## src/rtl/serial_adder.sv

```systemverilog
// serial_adder -- digit-serial adder/subtractor.
//
// One DIGIT-bit full-adder slice adds a WIDTH-bit operand pair over
// N = WIDTH/DIGIT cycles.  The carry is held in a flop between digits.
// Subtraction is a + ~b + 1: b is inverted at load and the carry is seeded with 1.
//
// Optional feature (macro SERIAL_ADDER_OVF_EN): adds output ovf, the signed
// overflow of the final digit (carry into MSB ^ carry out of MSB).
//
// Ports:
//   clk        rising-edge clock
//   rst        asynchronous active-high reset
//   start      request an operation (sampled only when busy=0)
//   sub        0: a+b+cin, 1: a-b (cin ignored)
//   a, b       WIDTH-bit operands, sampled with start
//   cin        carry-in for add mode, sampled with start
//   busy       high for exactly N cycles per operation
//   done       one-cycle pulse when sum/cout are updated
//   sum        registered result, holds until the next done
//   cout       carry-out of MSB (sub: 1 = no borrow)
//   ovf        (SERIAL_ADDER_OVF_EN only) signed overflow
module serial_adder #(
  parameter int WIDTH = 8,
  parameter int DIGIT = 1
) (
  input  logic             clk,
  input  logic             rst,
  input  logic             start,
  input  logic             sub,
  input  logic [WIDTH-1:0] a,
  input  logic [WIDTH-1:0] b,
  input  logic             cin,
  output logic             busy,
  output logic             done,
  output logic [WIDTH-1:0] sum,
  output logic             cout
`ifdef SERIAL_ADDER_OVF_EN
  ,
  output logic             ovf
`endif
);

  localparam int N  = WIDTH / DIGIT;
  localparam int CW = (N > 1) ? $clog2(N) : 1;
  localparam logic [CW-1:0] LAST = CW'(N - 1);

  generate
    if (WIDTH < 1 || DIGIT < 1 || (WIDTH % DIGIT) != 0) begin : g_bad_param
      $error("serial_adder: DIGIT must be >= 1 and divide WIDTH");
    end
  endgenerate

  typedef enum logic [1:0] {IDLE, RUN, DONE} state_t;

  state_t           r_state;
  logic [WIDTH-1:0] r_a;
  logic [WIDTH-1:0] r_b;
  logic             r_carry;
  logic [CW-1:0]    r_cnt;

  logic [DIGIT:0]   w_dsum;
  logic [WIDTH-1:0] w_psum_next;

  // One digit slice: low digits of both operand registers plus the held carry.
  assign w_dsum = {1'b0, r_a[DIGIT-1:0]} + {1'b0, r_b[DIGIT-1:0]}
                + (DIGIT+1)'(r_carry);

  // Partial sum fills from the top; after N digits it is the full result.
  // With a single digit there is nothing to accumulate, so no register exists.
  generate
    if (N > 1) begin : g_psum
      logic [WIDTH-DIGIT-1:0] r_psum;
      assign w_psum_next = {w_dsum[DIGIT-1:0], r_psum};
      always_ff @(posedge clk or posedge rst) begin
        if (rst)                  r_psum <= '0;
        else if (r_state == RUN)  r_psum <= w_psum_next[WIDTH-1:DIGIT];
        else if (start && r_state != RUN) r_psum <= '0;
      end
    end else begin : g_no_psum
      assign w_psum_next = w_dsum[DIGIT-1:0];
    end
  endgenerate

`ifdef SERIAL_ADDER_OVF_EN
  // Carry into the MSB recovered from the MSB's inputs and sum bit.
  logic w_msb_cin;
  assign w_msb_cin = r_a[DIGIT-1] ^ r_b[DIGIT-1] ^ w_dsum[DIGIT-1];
`endif

  always_ff @(posedge clk or posedge rst) begin
    if (rst) begin
      r_state <= IDLE;
      r_a     <= '0;
      r_b     <= '0;
      r_carry <= 1'b0;
      r_cnt   <= '0;
      busy    <= 1'b0;
      done    <= 1'b0;
      sum     <= '0;
      cout    <= 1'b0;
`ifdef SERIAL_ADDER_OVF_EN
      ovf     <= 1'b0;
`endif
    end else begin
      case (r_state)
        RUN: begin
          r_a     <= r_a >> DIGIT;
          r_b     <= r_b >> DIGIT;
          r_carry <= w_dsum[DIGIT];
          r_cnt   <= r_cnt + CW'(1);
          if (r_cnt == LAST) begin
            sum     <= w_psum_next;
            cout    <= w_dsum[DIGIT];
`ifdef SERIAL_ADDER_OVF_EN
            ovf     <= w_msb_cin ^ w_dsum[DIGIT];
`endif
            busy    <= 1'b0;
            done    <= 1'b1;
            r_state <= DONE;
          end
        end
        default: begin // IDLE or DONE: DONE never lasts more than one cycle
          done <= 1'b0;
          if (start) begin
            r_a     <= a;
            r_b     <= sub ? ~b : b;
            r_carry <= sub ? 1'b1 : cin;
            r_cnt   <= '0;
            busy    <= 1'b1;
            r_state <= RUN;
          end else begin
            busy    <= 1'b0;
            r_state <= IDLE;
          end
        end
      endcase
    end
  end

endmodule

```

## config.mk

```make
export PLATFORM = asap7
export DESIGN_NAME = serial_adder
export DESIGN_NICKNAME = d
export VERILOG_FILES = /design/src/rtl/serial_adder.sv
export SDC_FILE = /design/constraint.sdc
export NUM_CORES = 1
export LEC_CHECK = 0
export BUFFER_PORTS_ARGS = -buffer_cell BUFx4_ASAP7_75t_R
export CORE_MARGIN = 0.5
export CORE_UTILIZATION = 52
export CORNER = BC
export DETAILED_ROUTE_END_ITERATION = 8
export PLACE_DENSITY = 0.84
export SETUP_SLACK_MARGIN = 15.0
export SLEW_MARGIN = 20
export SYNTH_ARGS = -nofsm -noshare
export SYNTH_HDL_FRONTEND = slang
export SYNTH_SLANG_ARGS = --single-unit
```

## constraint.sdc

```tcl
# times in ps, capacitances in fF
create_clock -name clk -period 150 [get_ports clk]
set_input_delay 22.5 -clock clk [delete_from_list [all_inputs] [get_ports clk]]
set_output_delay 22.5 -clock clk [all_outputs]
set_load 2 [all_outputs]
```

==> results of run 1 <==
## kinds of logic (layout without fill, tap and decap cells)
kind of cell | count (synthesis) | after routing | synth area share, %
flops | 38 | 38 | 47.61
compound gates | 60 | 60 | 24.67
simple gates | 43 | 43 | 13.45
other cells | 1 | 38 | 0.1446
fa+ha+maj | 1 | 1 | 0.6747
buf+inv | 44 | 110 | 9.205
xor+xnor | 8 | 8 | 4.241
## worst max-delay path: cells and delay by family, from the launching register on
| family | cells | cell delay (ps) |
|---|---|---|
| buf+inv | 4 | 58 |
| compound gates | 2 | 30 |
| flops | 1 | 52 |
## power by group
| part | switching [mW] | total (mW) | leakage (nW) | internal [mW] |
|---|---|---|---|---|
| Sequential | 0.142 | 0.786 | 4.38 | 0.644 |
| Combinational | 0.633 | 1.46 | 16.8 | 0.827 |
| Clock | 0.124 | 0.252 | 0.641 | 0.128 |
## per-stage QoR
stage	cell area (um2)	utilization, %
finish	41.03	71.79
global route	41.03	71.79
CTS	40.59	71.02
detailed placement	36.93	64.62
global placement	36.93	64.62
floorplan	32.03	-
## metal layers
layer  part of all wire (%)  up-vias  track usage (%)  routed length [um]
M6                        0        0                0                   0
M2                       35     1191            22.27                 194
M7                        0        -                0                   0
M4                      9.2       22            2.512                  51
M3                       53      128            20.31                 294
M1                        -      824                -                   -
M5                      2.9        0            3.366                  16
## sequential cells by signal, summed over array words and instances (netlist names)
name,flops
r_a,8
r_b,8
sum,8
g_psum.r_psum,7
r_cnt,3
cout,1
done,1
r_carry,1
r_state,1
## worst min-delay path by stage
stage	startpoint	cells past startpoint	endpoint	slack (ps)
4_1_cts	a[7]	2	r_a[7]	5
3_3_place_gp	r_b[2]	1	r_b[1]	36
5_1_grt	a[7]	2	r_a[7]	4
2_1_floorplan	a[7]	1	r_a[7]	33
3_5_place_dp	r_b[2]	1	r_b[1]	37
6_report	a[7]	2	r_a[7]	5
## placed cells by master, fill, tap and decap left out, types with 8 or more instances in the layout
cell,n
BUFx3,31
AOI21x1,9
TIEHIx1,38
BUFx6f,15
BUFx4f,9
INVx1,23
OAI21x1,8
DFFASRHQNx1,38
NOR2x1,8
AND4x1,10
BUFx4,20
OA21x2,8
AO21x1,9
## repair_timing
action                     4_1_cts  5_1_grt
hold buffers                     0        0
hold endpoints to repair         0        0
setup endpoints to repair       42       49
setup buffers                   22        3
cloned                           3        0
pin swaps                        6        0
resized for setup               16        9
## layout make-up
cell class / instances / area (um2)
flip-flops and latches: 38 / 14.41
inverters: 27 / 1.371
repair buffers: 75 / 7.990
multi-input cells: 112 / 13.12
clock buffers: 8 / 0.8456
tie cells: 38 / 1.662
well taps: 56 / 1.633
fillers: 272 / 16.13
==> metrics.txt, run 1 <==
period utilization=105.2%; area of the core=57.15 um2; syn avg cell area=0.1551 um2; worst skew pair latency=39 ps; CTS tree=done; Post-Place Setup Slack=6.832 ps; total number of vias=2165; Port Buffer Count=31; DR iter-0 viols=71; drt pass-1 iters=4; Min-Delay Path Class=in -> reg; DP HPWL=343.9 um; layout cell share with drive strength beyond 1=42.62%; Hold WS=5.489 ps; via/cell ratio=6.116; Tot Pwr=2.499 mW; sequential-to-total area share from yosys stat=47.61%; reg2reg setup slack=-8 ps; I/O pins=32; leading area contributor after synthesis=DFFASRHQNx1; CP Launch Type=register; Max clock buf depth=2; count leader, synth=DFFASRHQNx1; critical-path cell list=INVx2 > BUFx6f > BUFx3 > BUFx6f > AO22x2 > OAI22x1; Placer Congestion=0.5482; non-filler cells, final=354; critical path endpoint category=register; Rows=28; WL per Instance=1.571 um; Slew @ Worst Pin=86.28 ps; ys async rst share=100.0%; Max IR drop VDD=0.01322 V; vias in the first global route=2051; Synth warnings=1; Final Hold Fails=0; drt total wl=556 um; outcome=finished, violations left; area grow syn2layout=35.62%; crit path capture=r_b[0]; H-tree depth=2; DRC errors left=0; Slowest-stage cell, CP=DFFASRHQNx1; Power Dens Cells=60920 mW/mm2; min cycle time layout=157.9 ps; crit path DAT=183 ps; Setup TNS Final=-67.59 ps; FMAX=6335 MHz; setup ws final=-7.855 ps; Setup-failing EPs final=22; Slew headroom=73.04%; synth unique cells=31; cts bufs inserted=5; die area=74.43 um2; Reg-to-Reg Start=r_state[0]; WS Path Type=reg -> reg; FF-to-FF path depth=6; clock sinks=38; Mapped Area=30.25 um2; Synth Instances=195; Critical Path Fanout Max=7; failing checks=negative setup slack; grt total ovfl=0; clock skew=4.222 ps; die boundary width=8.627 um; CP startpoint=r_state[0]; FF-to-FF End=r_b[0]; Total GRT Usage=9.926%; Synth area leaders=DFFASRHQNx1, XNOR2x2, INVx1; # Max-Cap Violations=0; Synth Flop Type=DFFASRHQNx1; Data required, critical path=175 ps; largest net degree at the start of global routing=39; register bit count reported by yosys=38; Crit path top cell by count=BUFx6f; commonest cells in the netlist=DFFASRHQNx1, INVx1, BUFx2; Antenna Nets Post-Route=0; Clock transition at path regs=27 ps; Die Ht=8.627 um; Slew Limit Fails=0; Leakage Power=21.84 nW; Largest stage delay, worst path=52 ps; Initial Util=52.93%; share of the synthesized area in the top cell type=47.61%; unrepaired setup endpoints after global routing=yes; CTS root buf=BUFx2; Cells after DPL=318; Final #Nets=319; n_diodes=0; global-route wire length before repair=938 um
Note: power is estimated with default switching activity, not from simulation.
==> run 2: changes to the inputs <==
- CORE_MARGIN: 0.5 -> 3
- clock period: 150 -> 140 ps (I/O delays scaled with it)
==> metrics.txt, run 2 (same netlist as run 1, synthesis figures left out) <==
Max IR drop VDD=0.01535 V (was 0.01322 V); Placer Congestion=0.5320 (was 0.5482); Max clock buf depth=2 (unchanged); I/O pins=32 (unchanged); Setup TNS Final=-276.7 ps (was -67.59 ps); FF-to-FF path depth=6 (unchanged); area of the core=55.11 um2 (was 57.15 um2); Layout fillers=243 (was 272); Post-Place Setup Slack=0.1230 ps (was 6.832 ps); Initial Util=54.89% (was 52.93%); min cycle time layout=152.5 ps (was 157.9 ps); Largest stage delay, worst path=50 ps (was 52 ps); grt total ovfl=0 (unchanged); worst skew pair latency=39 ps (about the same); die boundary width=13.63 um (was 8.627 um); Slew @ Worst Pin=77.23 ps (was 86.28 ps); Final Hold Fails=0 (unchanged); Clock transition at path regs=27 ps (about the same); CP Launch Type=register (unchanged); Reg-to-Reg Start=r_state[0] (unchanged); Tot Pwr=2.625 mW (was 2.499 mW); WL per Instance=1.748 um (was 1.571 um); clock skew=3.021 ps (was 4.222 ps); Port Buffer Count=31 (unchanged); drt total wl=610 um (was 556 um); # Max-Cap Violations=0 (unchanged); critical-path cell list=INVx2 > BUFx6f > BUFx6f > NAND2x2 > BUFx3 > OA211x2 (was INVx2 > BUFx6f > BUFx3 > BUFx6f > AO22x2 > OAI22x1); reg2reg setup slack=-13 ps (was -8 ps); global-route wire length before repair=996 um (was 938 um); via/cell ratio=6.123 (was 6.116); CTS root buf=BUFx2 (unchanged); biggest regs=r_a: 8 flops, r_b: 8 flops, sum: 8 flops (unchanged); Min-Delay Path Class=in -> reg (unchanged); Critical Path Fanout Max=5 (was 7); Rows=27 (was 28); most frequent cells in the layout=DFFASRHQNx1, TIEHIx1, INVx1 (was DFFASRHQNx1, TIEHIx1, BUFx3); Slowest-stage cell, CP=DFFASRHQNx1 (unchanged); Data required, critical path=167 ps (was 175 ps); Hold WS=3.443 ps (was 5.489 ps); Final #Nets=316 (was 319); critical path endpoint category=register (unchanged); DR iter-0 viols=77 (was 71); DRC errors left=0 (unchanged); Slew headroom=75.87% (was 73.04%); Antenna Nets Post-Route=0 (unchanged); n_diodes=0 (unchanged); Slew Limit Fails=0 (unchanged); total number of vias=2137 (was 2165); hold path depth=2 (unchanged); WS Path Type=reg -> reg (unchanged); Power Dens Cells=63860 mW/mm2 (was 60920 mW/mm2); Total GRT Usage=4.118% (was 9.926%); H-tree depth=2 (unchanged); setup ws final=-12.55 ps (was -7.855 ps); detailed-routed wire length on M4=78 um (was 51 um); largest net degree at the start of global routing=25 (was 39); Setup-failing EPs final=39 (was 22); vias in the first global route=1973 (was 2051); CTS tree=done (unchanged); die area=185.7 um2 (was 74.43 um2); layout cell share with drive strength beyond 1=43.39% (was 42.62%); unrepaired setup endpoints after global routing=yes (unchanged); crit path DAT=179 ps (was 183 ps); drt pass-1 iters=4 (unchanged); area grow syn2layout=35.86% (was 35.62%); cts bufs inserted=5 (unchanged); Crit path top cell by count=BUFx6f (unchanged); Die Ht=13.63 um (was 8.627 um); wl on M2=206 um (was 194 um); failing checks=negative setup slack (unchanged); outcome=finished, violations left (unchanged); CP startpoint=r_state[0] (unchanged); FMAX=6555 MHz (was 6335 MHz); DP HPWL=455.9 um (was 343.9 um); clock sinks=38 (unchanged); final core occ=74.58% (was 71.79%); period utilization=109.0% (was 105.2%); routed wl M3=299 um (was 294 um); Leakage Power=22.30 nW (was 21.84 nW); hold_sp=a[7] (unchanged)
[run 2: cell types whose count changed in the layout (fill, tap and decap cells not counted), sizes merged]
cell,change
INV,+1
BUF,-4
[run 2: worst paths after layout]
path | endpoint
worst max-delay path | r_b[7]
worst min-delay path | r_a[7]
worst max register to register | r_b[7]
worst min register to register | r_b[3]
max in group asynchronous | g_psum.r_psum[4]
min in group asynchronous | r_a[3]
[run 2: worst max-delay path, delay by kind of cell (launching register included)]
| kind | cells | cell delay (ps) |
|---|---|---|
| compound gates | 1 | 19 |
| buf+inv | 4 | 55 |
| flops | 1 | 50 |
| simple gates | 1 | 14 |
[run 2: metal layers]
layer	share of wire (%)	GRT usage (%)	up-vias
M1	-	-	818
M2	34	7.988	1162
M3	49	8.320	135
M4	13	2.468	22
M5	4.1	1.254	0
M6	0	0	0
M7	0	0	-
[run 2: metrics by stage]
stage | std cells | cell area [um2]
finish | 349 | 41.10
global route | 349 | 41.10
CTS | 347 | 40.85
detailed placement | 323 | 37.81
global placement | 323 | 37.81
floorplan | 232 | 32.32
[run 2: cell type report]
class	count	area, um2	share of cell area [%]
inverters	27	1.371	3.335
clock buffers	7	0.6707	1.632
repair buffers	72	8.034	19.55
well taps	54	1.575	3.831
clock inverters	1	0.1021	0.2483
multi-input cells	112	13.28	32.32
flip-flops and latches	38	14.41	35.05
tie cells	38	1.662	4.044
[run 2: report_power, final]
part | total [mW] | switching (mW) | internal (mW)
clock network | 0.251 | 0.139 | 0.112
registers | 0.841 | 0.151 | 0.690
logic | 1.53 | 0.667 | 0.865
total | 2.62 | 0.958 | 1.67
[run 2: what timing repair did]
item                                    CTS  global route
pin swaps                                11            10
gates resized for setup                  29             4
endpoints found under the hold margin     4             0
hold buffers                              1             0
setup buffers                            14             1
cloned                                    1             1
endpoints found under the setup margin   47            49
